==> src/rtl/risc16_boot_ctrl.sv <==
// Boot/load controller for risc16f: holds the core in reset, loads a byte-stream
// program image into instruction memory, verifies an XOR checksum, then releases the core.
module risc16_boot_ctrl #(
    parameter logic [15:0] BASE_ADDR = 16'h0000,
    parameter logic [15:0] MAX_WORDS = 16'd32768
) (
    input  logic        clk,
    input  logic        rst,
    input  logic        start,
    input  logic        s_valid,
    input  logic [7:0]  s_data,
    output logic        s_ready,
    output logic        mem_we,
    output logic [15:0] mem_addr,
    output logic [15:0] mem_din,
    output logic        core_rst,
    output logic        busy,
    output logic        done,
    output logic        err
);

    typedef enum logic [2:0] {
        IDLE, LEN_HI, LEN_LO, DATA_HI, DATA_LO, CSUM, RUN, ERR
    } state_t;

    state_t      state, state_nxt;
    logic        rst_q;
    logic [15:0] count;
    logic [15:0] idx;
    logic [7:0]  acc;
    logic [7:0]  hi;

    logic        xfer;
    logic [15:0] len_word;
    logic [15:0] idx_inc;
    logic        load_nxt;

    // Assertion propagates asynchronously through rst_q; release is taken on the first edge.
    always_ff @(posedge clk or negedge rst) begin
        if (!rst) rst_q <= 1'b0;
        else      rst_q <= 1'b1;
    end

    assign xfer     = s_valid && s_ready;
    assign len_word = {count[15:8], s_data};
    assign idx_inc  = idx + 16'd1;
    assign load_nxt = (state_nxt == LEN_HI) || (state_nxt == LEN_LO) ||
                      (state_nxt == DATA_HI) || (state_nxt == DATA_LO) ||
                      (state_nxt == CSUM);

    always_comb begin
        state_nxt = state;
        case (state)
            IDLE, RUN, ERR: if (start) state_nxt = LEN_HI;
            LEN_HI:  if (xfer) state_nxt = LEN_LO;
            LEN_LO:
                if (xfer) begin
                    if (len_word > MAX_WORDS)  state_nxt = ERR;
                    else if (len_word == 16'd0) state_nxt = CSUM;
                    else                       state_nxt = DATA_HI;
                end
            DATA_HI: if (xfer) state_nxt = DATA_LO;
            DATA_LO: if (xfer) state_nxt = (idx_inc == count) ? CSUM : DATA_HI;
            CSUM:    if (xfer) state_nxt = (s_data == acc) ? RUN : ERR;
            default: state_nxt = IDLE;
        endcase
    end

    // Status outputs are decoded from the next state so they change with the state register.
    always_ff @(posedge clk or negedge rst_q) begin
        if (!rst_q) begin
            state    <= IDLE;
            count    <= 16'd0;
            idx      <= 16'd0;
            acc      <= 8'd0;
            hi       <= 8'd0;
            s_ready  <= 1'b0;
            busy     <= 1'b0;
            core_rst <= 1'b1;
            err      <= 1'b0;
            done     <= 1'b0;
            mem_we   <= 1'b0;
            mem_addr <= 16'd0;
            mem_din  <= 16'd0;
        end else begin
            state    <= state_nxt;
            s_ready  <= load_nxt;
            busy     <= load_nxt;
            core_rst <= (state_nxt != RUN);
            err      <= (state_nxt == ERR);
            done     <= (state == CSUM) && xfer && (s_data == acc);
            mem_we   <= 1'b0;
            case (state)
                LEN_HI: if (xfer) count[15:8] <= s_data;
                LEN_LO:
                    if (xfer) begin
                        count[7:0] <= s_data;
                        idx        <= 16'd0;
                        acc        <= 8'd0;
                    end
                DATA_HI:
                    if (xfer) begin
                        hi  <= s_data;
                        acc <= acc ^ s_data;
                    end
                DATA_LO:
                    if (xfer) begin
                        acc      <= acc ^ s_data;
                        mem_we   <= 1'b1;
                        mem_addr <= BASE_ADDR + {idx[14:0], 1'b0};
                        mem_din  <= {hi, s_data};
                        idx      <= idx_inc;
                    end
                default: ;
            endcase
        end
    end

endmodule

==> config.mk <==
export PLATFORM = ihp-sg13g2
export DESIGN_NAME = risc16_boot_ctrl
export DESIGN_NICKNAME = d
export VERILOG_FILES = /design/src/rtl/risc16_boot_ctrl.sv
export SDC_FILE = /design/constraint.sdc
export NUM_CORES = 1
export LEC_CHECK = 0
export BUFFER_PORTS_ARGS = -buffer_cell sg13g2_buf_2
export CORE_MARGIN = 22
export CORE_UTILIZATION = 30
export DETAILED_ROUTE_END_ITERATION = 16
export MAX_ROUTING_LAYER = Metal4
export RECOVER_POWER = 25
export SLEW_MARGIN = 20
export SYNTH_ARGS = -nofsm -noshare
export SYNTH_HDL_FRONTEND = slang
export SYNTH_SLANG_ARGS = --single-unit
==> constraint.sdc <==
create_clock -name clk -period 2.6 [get_ports clk]
set_input_delay 0.52 -clock clk [delete_from_list [all_inputs] [get_ports clk]]
set_output_delay 0.52 -clock clk [all_outputs]
set_load 0.01 [all_outputs]
==> ihp-sg13g2_excerpts/config.mk <==
# Some lines of ihp-sg13g2/config.mk
# A value set with ?= is a default, which the design's own settings replace.
export DONT_USE_CELLS += \
sg13g2_lgcp_1 \
sg13g2_sighold \
sg13g2_slgcp_1 \
sg13g2_dfrbp_2
export IO_PLACER_V ?= Metal2
export IO_PLACER_H ?= Metal3
export CORE_MARGIN ?= 17.5
export PLACE_DENSITY ?= 0.65
export MIN_ROUTING_LAYER    ?= Metal2
export MAX_ROUTING_LAYER    ?= Metal5
==> ihp-sg13g2_excerpts/tech.lef <==
# Some lines of ihp-sg13g2/lef/sg13g2_tech.lef
LAYER Metal2
  TYPE ROUTING ;
  DIRECTION VERTICAL ;
  PITCH 0.48 ;
  WIDTH 0.20 ;
END Metal2
LAYER Metal3
  TYPE ROUTING ;
  DIRECTION HORIZONTAL ;
  PITCH 0.42 ;
  WIDTH 0.20 ;
END Metal3
LAYER Metal4
  TYPE ROUTING ;
  DIRECTION VERTICAL ;
  PITCH 0.48 ;
  WIDTH 0.20 ;
END Metal4
LAYER Metal5
  TYPE ROUTING ;
  DIRECTION HORIZONTAL ;
  PITCH 0.42 ;
  WIDTH 0.20 ;
END Metal5
# Some lines of ihp-sg13g2/lef/sg13g2_stdcell.lef
SITE CoreSite
  CLASS CORE ;
  SIZE 0.48 BY 3.78 ;
END CoreSite
==> ihp-sg13g2_excerpts/setRC.tcl <==
# Some lines of ihp-sg13g2/setRC.tcl
# kohm/um and pF/um, for estimates until the routed wires are extracted.
set_layer_rc -layer Metal2 -resistance 2.53519E-03 -capacitance 1.69121E-04
set_layer_rc -layer Metal3 -resistance 1.54329E-03 -capacitance 1.82832E-04
set_layer_rc -layer Metal4 -resistance 6.31424E-04 -capacitance 1.66454E-04
set_layer_rc -layer Metal5 -resistance 6.84051E-04 -capacitance 8.57431E-05
set_wire_rc -signal -resistance 2.07259E-03 -capacitance 1.73072E-04
set_wire_rc -clock -resistance 2.48603E-03 -capacitance 1.44812E-04
==> ihp-sg13g2_excerpts/cells.lib <==
/* Parts of the Liberty data used for synthesis and timing (excerpt, values as in the source). It
   holds, for a selection of cell families, the type with the most instances after synthesis of run
   1. Some cells of the worst setup path after synthesis of run 1 are included. Delay tables are
   given for some arcs of that path, cut to the rows and columns near its slews and loads. Of an
   arc's conditions, only those that set its delay on the path are kept. The other tables are
   samples, cut to their first index points. Other cells, attributes and tables are omitted. */
/* ihp-sg13g2/lib/sg13g2_stdcell_typ_1p20V_25C.lib */
library (sg13g2_stdcell_typ_1p20V_25C) {
  delay_model : table_lookup;
  capacitive_load_unit (1,pf);
  leakage_power_unit : "1pW";
  time_unit : "1ns";
  voltage_unit : "1V";
  input_threshold_pct_fall : 50;
  input_threshold_pct_rise : 50;
  nom_temperature : 25;
  nom_voltage : 1.2;
  output_threshold_pct_fall : 50;
  output_threshold_pct_rise : 50;
  slew_lower_threshold_pct_fall : 20;
  slew_lower_threshold_pct_rise : 20;
  slew_upper_threshold_pct_fall : 80;
  slew_upper_threshold_pct_rise : 80;
  operating_conditions (sg13g2_stdcell_typ_1p20V_25C) {
    process : 1;
    temperature : 25;
    voltage : 1.2;
  }
  power_lut_template (POWER_7x7ds1) {
    variable_1 : input_transition_time;
    variable_2 : total_output_net_capacitance;
  }
  lu_table_template (TIMING_DELAY_7x7ds1) {
    variable_1 : input_net_transition;
    variable_2 : total_output_net_capacitance;
  }
  power_lut_template (passive_POWER_7x1ds1) {
    variable_1 : input_transition_time;
  }
  cell (sg13g2_a221oi_1) {
    area : 14.5152;
    pin (Y) {
      direction : "output";
      function : "!((A1*A2)+(B1*B2)+C1)";
      timing () {
        related_pin : "A2";
        timing_sense : negative_unate;
        timing_type : combinational;
        when : "(A1 * B1 * !B2 * !C1)";
        cell_rise (TIMING_DELAY_7x7ds1) {
          index_1 ("0.0186, 0.0966");
          index_2 ("0.001, 0.0234, 0.039");
          values ( \
            "0.118621, 0.318279, 0.455509", \
            "0.148888, 0.349803, 0.48724" \
          );
        }
      }
    }
    pin (A1) {
      direction : "input";
      capacitance : 0.00296655;
    }
    pin (A2) {
      direction : "input";
      capacitance : 0.00300247;
    }
    pin (B1) {
      direction : "input";
      capacitance : 0.00292453;
    }
    pin (B2) {
      direction : "input";
      capacitance : 0.00302059;
    }
    pin (C1) {
      direction : "input";
      capacitance : 0.0028559;
    }
  }
  cell (sg13g2_and2_1) {
    area : 9.072;
    pin (X) {
      direction : "output";
      function : "(A*B)";
      timing () {
        related_pin : "B";
        timing_sense : positive_unate;
        timing_type : combinational;
        cell_rise (TIMING_DELAY_7x7ds1) {
          index_1 ("0.0966, 0.174, 0.3294");
          index_2 ("0.001, 0.0234, 0.039");
          values ( \
            "0.101782, 0.171414, 0.21506", \
            "0.12286, 0.19369, 0.237393", \
            "0.153264, 0.226618, 0.270243" \
          );
        }
      }
    }
    pin (A) {
      direction : "input";
      capacitance : 0.00254256;
    }
    pin (B) {
      direction : "input";
      capacitance : 0.00253612;
    }
  }
  cell (sg13g2_buf_1) {
    area : 7.2576;
    cell_leakage_power : 110.317;
    pin (X) {
      direction : "output";
      function : "A";
      timing () {
        related_pin : "A";
        timing_sense : positive_unate;
        timing_type : combinational;
        cell_fall (TIMING_DELAY_7x7ds1) {
          index_1 ("0.0186, 0.0966");
          index_2 ("0.001, 0.0234, 0.039");
          values ( \
            "0.0526983, 0.107891, 0.142774", \
            "0.0854813, 0.142136, 0.177085" \
          );
        }
      }
    }
    pin (A) {
      direction : "input";
      capacitance : 0.00226339;
    }
  }
  cell (sg13g2_dfrbpq_1) {
    area : 48.9888;
    cell_leakage_power : 510.516;
    pin (Q) {
      direction : "output";
      function : "IQ";
    }
    pin (CLK) {
      direction : "input";
      capacitance : 0.00276968;
      internal_power () {
        rise_power (passive_POWER_7x1ds1) {
          index_1 ("0.0186, 0.0966");
          values ( \
            "0.0110468, 0.0106605" \
          );
        }
      }
    }
    pin (D) {
      direction : "input";
      capacitance : 0.00141962;
    }
    pin (RESET_B) {
      direction : "input";
      capacitance : 0.00508666;
    }
    ff (IQ,IQN) {
      clear : "RESET_B'";
      clocked_on : "CLK";
      next_state : "D";
    }
  }
  cell (sg13g2_mux2_1) {
    area : 18.144;
    cell_leakage_power : 246.339;
    pin (X) {
      direction : "output";
      function : "(!S*A0)+(S*A1)";
      internal_power () {
        related_pin : "S";
        rise_power (POWER_7x7ds1) {
          index_1 ("0.0186, 0.0966");
          index_2 ("0.001, 0.0234");
          values ( \
            "0.00907677, 0.00945737", \
            "0.00898543, 0.00934673" \
          );
        }
      }
    }
    pin (A0) {
      direction : "input";
      capacitance : 0.00278055;
    }
    pin (A1) {
      direction : "input";
      capacitance : 0.00288461;
    }
    pin (S) {
      direction : "input";
      capacitance : 0.00505031;
    }
  }
  cell (sg13g2_nand3_1) {
    area : 9.072;
    pin (Y) {
      direction : "output";
      function : "!(A*B*C)";
      timing () {
        related_pin : "C";
        timing_sense : negative_unate;
        timing_type : combinational;
        cell_rise (TIMING_DELAY_7x7ds1) {
          index_1 ("0.0186, 0.0966, 0.174");
          index_2 ("0.001, 0.0234");
          values ( \
            "0.0313866, 0.0958941", \
            "0.0617536, 0.139592", \
            "0.0792797, 0.175198" \
          );
        }
      }
    }
    pin (A) {
      direction : "input";
      capacitance : 0.00287977;
    }
    pin (B) {
      direction : "input";
      capacitance : 0.00300949;
    }
    pin (C) {
      direction : "input";
      capacitance : 0.00297917;
    }
  }
  cell (sg13g2_nand4_1) {
    area : 10.8864;
    pin (Y) {
      direction : "output";
      function : "!(A*B*C*D)";
      timing () {
        related_pin : "B";
        timing_sense : negative_unate;
        timing_type : combinational;
        cell_fall (TIMING_DELAY_7x7ds1) {
          index_1 ("0.0186, 0.0966, 0.174");
          index_2 ("0.001, 0.0234, 0.039");
          values ( \
            "0.0712232, 0.249198, 0.371532", \
            "0.0971045, 0.281225, 0.404159", \
            "0.115536, 0.311595, 0.435433" \
          );
        }
      }
    }
    pin (A) {
      direction : "input";
      capacitance : 0.00287103;
    }
    pin (B) {
      direction : "input";
      capacitance : 0.00301034;
    }
    pin (C) {
      direction : "input";
      capacitance : 0.00302907;
    }
    pin (D) {
      direction : "input";
      capacitance : 0.00299934;
    }
  }
  cell (sg13g2_nor4_1) {
    area : 10.8864;
    pin (Y) {
      direction : "output";
      function : "!(A+B+C+D)";
      timing () {
        related_pin : "B";
        timing_sense : negative_unate;
        timing_type : combinational;
        cell_rise (TIMING_DELAY_7x7ds1) {
          index_1 ("0.0186, 0.0966");
          index_2 ("0.001, 0.0234");
          values ( \
            "0.110973, 0.377816", \
            "0.136035, 0.404107" \
          );
        }
      }
    }
    pin (A) {
      direction : "input";
      capacitance : 0.00298675;
    }
    pin (B) {
      direction : "input";
      capacitance : 0.003003;
    }
    pin (C) {
      direction : "input";
      capacitance : 0.00297233;
    }
    pin (D) {
      direction : "input";
      capacitance : 0.00283259;
    }
  }
  cell (sg13g2_o21ai_1) {
    area : 9.072;
    cell_leakage_power : 126.64;
    pin (Y) {
      direction : "output";
      function : "!((A1+A2)*B1)";
      timing () {
        related_pin : "B1";
        timing_sense : negative_unate;
        timing_type : combinational;
        when : "(!A1 * A2)";
        cell_fall (TIMING_DELAY_7x7ds1) {
          index_1 ("0.0186, 0.0966");
          index_2 ("0.001, 0.0234");
          values ( \
            "0.0305325, 0.125421", \
            "0.0513187, 0.164905" \
          );
        }
      }
    }
    pin (A1) {
      direction : "input";
      capacitance : 0.00337155;
    }
    pin (A2) {
      direction : "input";
      capacitance : 0.0033406;
    }
    pin (B1) {
      direction : "input";
      capacitance : 0.00320963;
    }
  }
}
Use of the excerpt's cells after synthesis of run 1
{ "synth_cells_by_type": {"columns": ["cell_type", "n", "area_um2"], "rows": [
  ["dfrbpq_1", 88, 4311.0],
  ["mux2_1", 53, 961.6],
  ["o21ai_1", 53, 480.8],
  ["buf_1", 25, 181.4],
  ["nand3_1", 14, 127.0],
  ["and2_1", 10, 90.7],
  ["nor4_1", 8, 87.1],
  ["nand4_1", 7, 76.2],
  ["a221oi_1", 2, 29.0],
  ["other types (24)", 182, 1810.7],
  ["all cells", 442, 8155.6]
]} }

Worst setup path after synthesis of run 1, arc by arc
OpenSTA, ideal clock, no wires.
{ "synth_path_start": {"path_kind": "in2reg", "input_arrival_ns": 0.5200} }
{ "synth_path_arcs": {"columns": ["cell_type", "arc", "edge_in_out", "input_slew_ns", "load_pF", "arc_delay_ns"], "rows": [
  ["buf_1", "A->X", "fall->fall", 0.0000, 0.0251, 0.1036],
  ["nor4_1", "B->Y", "fall->rise", 0.0848, 0.0031, 0.1574],
  ["nand4_1", "B->Y", "rise->fall", 0.1214, 0.0022, 0.1134],
  ["buf_1", "A->X", "fall->fall", 0.0786, 0.0161, 0.1160],
  ["nand3_1", "C->Y", "fall->rise", 0.0595, 0.0033, 0.0547],
  ["o21ai_1", "B1->Y", "rise->fall", 0.0412, 0.0030, 0.0453],
  ["a221oi_1", "A2->Y", "fall->rise", 0.0540, 0.0081, 0.1961],
  ["and2_1", "B->X", "rise->rise", 0.1701, 0.0014, 0.1231]
]} }
{ "synth_path_end": {"arrival_time_ns": 1.4294, "required_ns": 2.4830, "slack_ns": 1.0536} }

==> out/qor.csv, run 1 <==
metric,value,unit
worst reg2reg startpoint,idx[1],
Root Buffer,buf_8,
ys flop type,dfrbpq_1,
"Clk Latency, worst-skew pair",0.29,ns
share of layout cells above drive strength 1,13.7,%
Final Cycle Share,72.2,%
R2R cell count,7,
Setup crit end kind,register,
Achievable Freq,0.533,GHz
final hold slack,0.289,ns
critical path data arrival time,2.05,ns
drt pass-1 iters,4,
Finished Cell Area,0.00920,mm2
Overall Global Routing Usage,6.58,%
"Slew Viols, Final",0,
CTS tree,done,
unrepaired setup endpoints after global routing,no,
H-Tree Depth,4,
core region area,0.0268,mm2
total number of vias,3268,
Setup Viol. Count Final,0,
outcome,"complete, but fails checks",
Max Cap Viol,0,
violated checks,max-fanout violations,
grt ovf,0,
Resized Gates After CTS,0,
Slew headroom,86.3,%
DR WL/cell,29.8,um
Syn. warnings,1,
vias per cell,6.48,
Crit Path Max Fanout,8,
postcts setup bufs,0,
Worst Path Required,2.77,ns
IO Port Bufs,48,
dpl hpwl,11400,um
TNS Setup,0,ns
WL final,15000,um
fin nets,510,
Die X,209,um
initial antenna violation count,0,
clock skew,0.00449,ns
die footprint,0.0436,mm2
Num CTS Buffers,17,
first-pass GRT wire length,24000,um
DRT iter0 DRCs,102,
Worst Hold Class,reg2reg,
# placed instances,479,
Critical Path Slowest Stage Cell,nor4_2,
PD cells,535,mW/mm2
post-layout min period,1.88,ns
Placed Area,0.00841,mm2
number of placed I/O pins,50,
post-synthesis cell count,442,
end point of the critical path,state[2],
site row count,43,
CP Cell Sequence,"nand3_1, buf_1, nor4_2, and4_1, nor3_1, nor4_2, a21o_1",
Layout Cells excl Fill,504,
Final Hold Vio Count,0,
Well Taps,0,
reg2reg setup slack,0.72,ns
"Seq/Total Area, Yosys",52.9,%
Seq cells post-synth,88,
Finished Core Util,34.4,%
number of distinct library cells after synthesis,33,
Remaining DRCs,0,
max-fanout violation count,1,
Mapped Nets,454,
clock-pin slew on the worst setup and hold paths,0.03,ns
initial core utilization,30.5,%
most frequent CP cell,nor4_2,
antenna cells,0,
Die Ht,209,um
Worst Setup SP,idx[1],
Critical Path Max Stage Delay,0.34,ns
Syn-to-layout area delta,12.8,%
CP startpoint kind,register,
CTS Hold Bufs,0,
Post-Syn Area,0.00816,mm2
Static Leakage,1150,nW
R2R Path End,state[2],
GPL Wtd Cong,0.618,
vias in the first global route,3470,
clk sinks,88,
largest net degree at the start of global routing,17,
deepest clock path buffer count,2,
worst slew pin tran,0.344,ns
CP Class,reg2reg,
"Avg Cell Area, Syn",18.5,um2
maximum vdd ir drop,5830,uV
ANT nets after route,0,
metal layers:
| metal | vias to the layer above | routed length [um] | track usage, % |
|---|---|---|---|
| Metal5 | - | 0 | - |
| Metal4 | 0 | 354 | 0.0300 |
| Metal1 | 1699 | - | - |
| Metal2 | 1493 | 8170 | 11.9 |
| Metal3 | 76 | 6510 | 7.51 |
sequential cells by signal (all words and copies together) (netlist names), 3 cells and up:
signal	count
acc	8
count	16
hi	8
idx	16
mem_addr	15
mem_din	16
state	3
critical path, delay by kind of cell (launching register included):
kind                   cells  cell delay [ns]
buffers and inverters      1             0.23
AO/OA/AOI/OAI              1             0.14
flip-flops                 1             0.25
AND/OR/NAND/NOR            5             1.12
final cells by class:
type	count	area [um2]
repair buffers	81	673
clock inverters	8	43.5
tie cells	2	14.5
fillers	1699	17600
inverters	13	70.8
clock buffers	17	749
flip-flops and latches	88	4310
multi-input cells	295	3340
how the worst min path moves through the flow:
stage	start	cells past startpoint	endpoint	slack [ns]
CTS	mem_addr[6]	2	mem_addr[6]	0.29
finish	mem_addr[6]	2	mem_addr[6]	0.29
global route	mem_addr[1]	2	mem_addr[1]	0.32
detailed placement	mem_addr[6]	2	mem_addr[6]	0.29
floorplan	acc[3]	2	acc[3]	0.28
global placement	mem_addr[13]	2	mem_addr[13]	0.28
cells by family (layout without fill, tap and decap cells):
logic type,Yosys count,count (layout),share of synthesized area (%)
other cells,2,2,0.178
compound gates,82,82,9.54
mux,53,53,11.8
xor+xnor,22,22,3.92
buf+inv,57,119,6.03
simple gates,138,138,15.7
flops,88,88,52.9
layout by cell type, fill, tap and decap left out:
cell type / netlist / routed
dfrbpq_1: 88 / 88
o21ai_1: 53 / 53
mux2_1: 53 / 53
buf_2: 10 / 47
buf_1: 25 / 34
nor2_1: 25 / 25
nand2_1: 22 / 22
inv_1: 13 / 21
nand2b_1: 19 / 19
a21oi_1: 19 / 19
buf_16: 0 / 16
xnor2_1: 14 / 14
nand3_1: 14 / 14
and2_1: 10 / 10
xor2_1: 8 / 8
nor4_1: 8 / 8
nor3_1: 8 / 8
nand4_1: 7 / 7
nor2b_1: 5 / 5
or2_1: 5 / 5
a21o_1: 5 / 5
nand3b_1: 3 / 3
nor4_2: 3 / 3
and4_1: 3 / 3
a22oi_1: 3 / 3
nor2_2: 2 / 2
a221oi_1: 2 / 2
and3_1: 2 / 2
or3_1: 1 / 1
or4_1: 1 / 1
tielo: 1 / 1
buf_8: 2 / 1
tiehi: 1 / 1
synthesized netlist by cell type (10+ instances only):
| master | instances | area share [%] |
|---|---|---|
| nand2_1 | 22 | 2.0 |
| nand3_1 | 14 | 1.6 |
| a21oi_1 | 19 | 2.1 |
| o21ai_1 | 53 | 5.9 |
| inv_1 | 13 | 0.87 |
| nand2b_1 | 19 | 2.1 |
| nor2_1 | 25 | 2.2 |
| buf_2 | 10 | 1.1 |
| dfrbpq_1 | 88 | 53 |
| mux2_1 | 53 | 12 |
| xnor2_1 | 14 | 2.5 |
| buf_1 | 25 | 2.2 |
| and2_1 | 10 | 1.1 |
power breakdown:
part	internal, mW	total [mW]	switching, mW
sequential	2.41	2.63	0.219
clock	0.929	1.35	0.418
combinational	0.498	0.945	0.447
total	3.83	4.92	1.08
per-stage QoR:
stage / setup slack, ns / total power [mW]
after floorplan: 0.748 / 3.30
after global placement: 0.724 / 3.56
after detailed placement: 0.674 / 3.60
after CTS: 0.746 / 4.96
after global routing: 0.634 / 5.15
final: 0.723 / 4.92
No activity file was read; power rests on OpenSTA's default activity.
==> inputs of run 2 (changes only) <==
ABC_AREA = 1   (was not set)
clock period = 1.53 ns   (was 2.6 ns; I/O delays follow)
==> run 2 against run 1 <==
Compared with the run above: the run ends with max-fanout violations, negative setup slack unresolved; utilization grew 4.1 points; final cell count rose by 22%; sequential power increased by 67%; flip-flop and latch count unchanged; synthesized cell count grew 2.5%; critical path depth grew 12; count of clock-buffer cells in the layout grew 7; die area decreased by 7.0%; clock skew grew 0.0048 ns; largest cell class unchanged; critical path type unchanged; global-route usage increased by 0.34 points.
==> out/qor.csv, run 2 <==
metric,value,unit
outcome,"complete, but fails checks",
violated checks,"max-fanout violations, negative setup slack",
GPL Wtd Cong,0.595,
most frequent CP cell,nand3_1,
Critical Path Max Stage Delay,0.19,ns
Critical Path Slowest Stage Cell,dfrbpq_2,
Overall Global Routing Usage,6.92,%
Mapped Nets,465,
Well Taps,0,
dpl hpwl,11300,um
Syn. warnings,1,
Max Cap Viol,0,
share of layout cells above drive strength 1,15.6,%
number of distinct library cells after synthesis,23,
Setup Viol. Count Final,6,
final hold slack,0.161,ns
DRT iter0 DRCs,137,
"Clk Latency, worst-skew pair",0.30,ns
"leading cell type in the layout, fill and taps excluded",nand2_1,
post-layout min period,1.93,ns
CP startpoint kind,register,
Final Hold Vio Count,0,
critical path data arrival time,2.12,ns
Worst Hold Class,in2async,
total number of vias,3435,
antenna cells,0,
deepest clock path buffer count,2,
first-pass GRT wire length,22900,um
Commonest cells post-synth,"nand2_1, dfrbpq_1, o21ai_1, inv_1, nand3_1",
CP Class,reg2reg,
"Avg Cell Area, Syn",16.4,um2
WL final,14500,um
CTS tree,done,
core region area,0.0243,mm2
Final WS setup,-0.405,ns
Slew headroom,88.8,%
worst slew pin tran,0.282,ns
initial core utilization,30.6,%
Final Cycle Share,126,%
vias in the first global route,3604,
ys flop type,dfrbpq_1,
clock-pin slew on the worst setup and hold paths,0.03,ns
H-Tree Depth,4,
most frequent cells in the layout,"nand2_1, buf_1, dfrbpq_1",
ANT nets after route,0,
xor/xnor share of the synthesized area,4.10,%
Compound-Gate Fraction of Synth Area,9.32,%
largest net degree at the start of global routing,17,
Remaining DRCs,0,
IO Port Bufs,48,
clock skew,0.00925,ns
number of placed I/O pins,50,
initial antenna violation count,0,
Die X,201,um
largest cells by area after synthesis,"dfrbpq_1, nand2_1, o21ai_1",
die footprint,0.0406,mm2
"Slew Viols, Final",0,
Filler Cell Count,1549,
clk sinks,88,
simple-gate portion of the synthesized area,20.6,%
Seq cells post-synth,88,
drt pass-1 iters,4,
most frequent cell after synthesis,nand2_1,
unrepaired setup endpoints after global routing,yes,
post-synthesis cell count,453,
multiplexer share of the synthesized area,2.20,%
Root Buffer,buf_8,
max-fanout violation count,1,
Syn-to-layout area delta,26.0,%
fin nets,613,
DR WL/cell,23.6,um
total power,8.30,mW
main combinational cell family by area after synthesis,simple AND/OR/NAND/NOR gates,
top cell type by total area after synthesis,dfrbpq_1,
Largest regs,"count: 16 flops, idx: 16 flops, mem_din: 16 flops",
maximum vdd ir drop,9320,uV
Num CTS Buffers,17,
PD cells,886,mW/mm2
Die Ht,201,um
Achievable Freq,0.517,GHz
grt ovf,0,
CTS Hold Bufs,0,
Post-Syn Area,0.00744,mm2
"Seq/Total Area, Yosys",58.0,%
Static Leakage,985,nW
vias per cell,5.59,
Crit Path Max Fanout,3,
area share of the largest cell type after synthesis,58.0,%
Setup crit end kind,register,
site row count,41,
Worst Path Required,1.71,ns
CP Cell Sequence,"nand3_1, nor3_2, nand4_1, nor3_2, buf_2, nand4_1, buf_1, buf_1, buf_1, nand3_1, nand2_1, nand3_1, nor2b_1, nand3_1, nand2_1, nand2_2, nand2_2, nor2_1, nor2_1",
run 2: what timing repair did:
item / 4_1_cts / 5_1_grt
endpoints found under the setup margin: 6 / 9
setup buffers: 2 / 2
pin swaps: 0 / 1
gates resized for setup: 4 / 6
run 2: cell families (layout without fill, tap and decap cells):
logic type,count (synthesis),in the layout
compound gates,76,76
xor+xnor,21,21
buf+inv,67,228
flops,88,88
mux,9,9
other cells,2,2
simple gates,190,190
run 2: metal layers:
metal	share of wire [%]	global-route usage, %	routed length [um]
Metal2	59	13.2	8490
Metal4	1.3	0	182
Metal5	0	-	0
Metal3	40	7.40	5800
run 2: cell type report:
class | instances | area (um2) | area share [%]
tie | 2 | 14.5 | 0.155
inverter | 49 | 269 | 2.87
timing repair buffer | 147 | 1200 | 12.8
clock buffer | 24 | 800 | 8.54
multi-input combinational | 296 | 2730 | 29.2
sequential | 88 | 4310 | 46.0
clock inverter | 8 | 43.5 | 0.465
run 2: path summary, 6_finish.rpt:
check                       startpoint          end  slack [ns]  cells past startpoint
hold / removal                     rst        rst_q        0.16                      1
setup reg to reg                idx[0]         busy       -0.40                     19
min in group clk             s_data[2]     count[2]        0.22                      3
setup / recovery                idx[0]         busy       -0.40                     19
max in group asynchronous        rst_q    count[15]        0.56                      2
hold reg to reg            mem_addr[1]  mem_addr[1]        0.29                      2
run 2: worst max-delay path: cells and delay by family (launching register included):
kind	cells	cell delay, ns
flip-flops	1	0.19
AND/OR/NAND/NOR	15	1.24
buffers and inverters	4	0.37
run 2: metrics by stage:
step	std cells	area [um2]	setup WS, ns	setup TNS (ns)	utilization [%]
3_5_place_dp	578	8450	-0.380	-1.66	34.8
3_3_place_gp	578	8450	-0.356	-1.55	34.8
2_1_floorplan	453	7440	-0.348	-1.54	-
4_1_cts	612	9340	-0.374	-1.70	38.4
5_1_grt	614	9370	-0.600	-3.04	38.5
6_report	614	9370	-0.405	-1.85	38.5
run 2: power by group:
part / internal (mW) / switching [mW] / total, mW
Combinational: 0.684 / 0.852 / 1.54
Clock: 1.63 / 0.757 / 2.39
Sequential: 4.09 / 0.287 / 4.38
Total: 6.41 / 1.90 / 8.30
==> inputs of run 3 (changes only) <==
CTS_BUF_LIST = sg13g2_buf_4   (was not set)
SLEW_MARGIN = 5   (was 20)
==> run 3 against run 2 <==
Compared with the run above: the run still ends with max-fanout violations, negative setup slack unresolved; largest power group unchanged; hold slack lost 0.0064 ns; combinational power is essentially flat; die area is the same; first-iteration DRC count shrank 0.73%; via count grew 0.44%; clock skew grew 0.0015 ns; count of clock-buffer cells in the layout shrank 7; register-to-register slack gained 0.03 ns; non-clock buffer count shrank 2.
==> out/qor.csv, run 3 (synthesis gave the netlist of run 2 again) <==
metric,value,unit
most frequent CP cell,nand2_2,
Achievable Freq,0.526,GHz
max-fanout violation count,1,
Syn-to-layout area delta,19.4,%
dpl ws,-0.380,ns
post-layout min period,1.90,ns
reg2reg setup slack,-0.37,ns
initial antenna violation count,0,
deepest clock path buffer count,2,
DR WL/cell,23.3,um
fin nets,611,
largest net degree at the start of global routing,17,
"Slew Viols, Final",0,
H-Tree Depth,4,
Filler Cell Count,1583,
critical path data arrival time,2.09,ns
Final WS setup,-0.370,ns
ANT nets after route,0,
Worst Setup SP,idx[1],
maximum vdd ir drop,5870,uV
Worst Hold Class,in2async,
"leading cell type in the layout, fill and taps excluded",nand2_1,
Final Hold Vio Count,0,
"Clk Latency, worst-skew pair",0.31,ns
CTS Hold Bufs,0,
IO Port Bufs,48,
Remaining DRCs,0,
Worst Path Required,1.72,ns
TNS Setup,-1.67,ns
Setup Viol. Count Final,6,
Max Cap Viol,0,
R2R cell count,16,
core region area,0.0243,mm2
Setup crit end kind,register,
unrepaired setup endpoints after global routing,yes,
worst reg2reg startpoint,idx[1],
WL final,14300,um
Static Leakage,999,nW
GPL Wtd Cong,0.595,
Final Cycle Share,124,%
Root Buffer,buf_4,
clock skew,0.0108,ns
most frequent cells in the layout,"nand2_1, dfrbpq_1, buf_1",
first-pass GRT wire length,22600,um
CP Cell Sequence,"nand3_1, nor3_2, nand4_1, nor3_2, buf_2, nand4_1, nand2_1, nand2_2, xnor2_1, nor2b_1, nand3_1, nand2_1, nand2_2, nand2_2, nand2_2, nor2_1",
PD cells,778,mW/mm2
Slew headroom,88.3,%
initial core utilization,30.6,%
dpl hpwl,11300,um
Critical Path Max Stage Delay,0.20,ns
worst slew pin tran,0.293,ns
violated checks,"max-fanout violations, negative setup slack",
share of layout cells above drive strength 1,17.3,%
Well Taps,0,
end point of the critical path,err,
CTS tree,done,
antenna cells,0,
Overall Global Routing Usage,6.83,%
number of placed I/O pins,50,
drt pass-1 iters,4,
CP Class,reg2reg,
R2R Path End,err,
Crit Path Max Fanout,3,
Critical Path Slowest Stage Cell,dfrbpq_2,
DRT iter0 DRCs,136,
clk sinks,88,
clock-pin slew on the worst setup and hold paths,0.06,ns
Largest regs,"count: 16 flops, idx: 16 flops, mem_din: 16 flops",
total number of vias,3450,
Die X,201,um
Num CTS Buffers,17,
site row count,41,
vias in the first global route,3583,
grt ovf,0,
CP startpoint kind,register,
outcome,"complete, but fails checks",
die footprint,0.0406,mm2
vias per cell,5.64,
Die Ht,201,um
## run 3: changes by cell type in the layout (fill, tap and decap cells not counted), sizes merged
cell	change
inv	+7
buf	-9
## run 3: through the flow
step                cell area (um2)  power [mW]  hold slack [ns]  utilization (%)  std cells
floorplan                      7440        5.33            0.268                -        453
global placement               8450        5.84            0.278             34.8        578
detailed placement             8450        5.91            0.282             34.8        578
CTS                            8790        6.90            0.139             36.1        610
global route                   8880        7.28            0.112             36.5        612
finish                         8880        6.91            0.155             36.5        612
## run 3: worst min-delay path by stage
stage / end / start / slack (ns)
after global placement: mem_addr[2] / mem_addr[2] / 0.28
final: rst_q / rst / 0.15
after floorplan: hi[0] / hi[0] / 0.27
after global routing: rst_q / rst / 0.11
after CTS: rst_q / rst / 0.14
after detailed placement: idx[9] / idx[9] / 0.28
## run 3: routing by layer
| layer | GRT usage [%] | wire length [um] | up-vias |
|---|---|---|---|
| Metal1 | - | - | 1843 |
| Metal5 | - | 0 | - |
| Metal3 | 7.39 | 5810 | 48 |
| Metal2 | 12.9 | 8300 | 1559 |
| Metal4 | 0 | 153 | 0 |
## run 3: where the power goes
group | internal (mW) | switching (mW) | total (mW)
Combinational | 0.691 | 0.856 | 1.55
Clock | 0.435 | 0.560 | 0.996
Sequential | 4.08 | 0.286 | 4.36
Total | 5.20 | 1.70 | 6.91
## run 3: area by class of cell
cell class	count	area (um2)	area share, %
Clock buffer	17	247	2.78
Clock inverter	15	81.6	0.919
Inverter	49	269	3.02
Multi-Input combinational cell	296	2760	31.1
Sequential cell	88	4310	48.6
Tie cell	2	14.5	0.163
Timing Repair Buffer	145	1190	13.4
## run 3: worst max-delay path, delay by kind of cell (launching register included)
| family | cells | cell delay, ns |
|---|---|---|
| xor+xnor | 1 | 0.07 |
| buf+inv | 1 | 0.12 |
| flops | 1 | 0.20 |
| simple gates | 14 | 1.39 |
## run 3: what timing repair did
action                                  CTS  global route
resized for setup                         2            19
setup buffers                             0             2
pin swaps                                 0             7
endpoints found under the setup margin    6             9
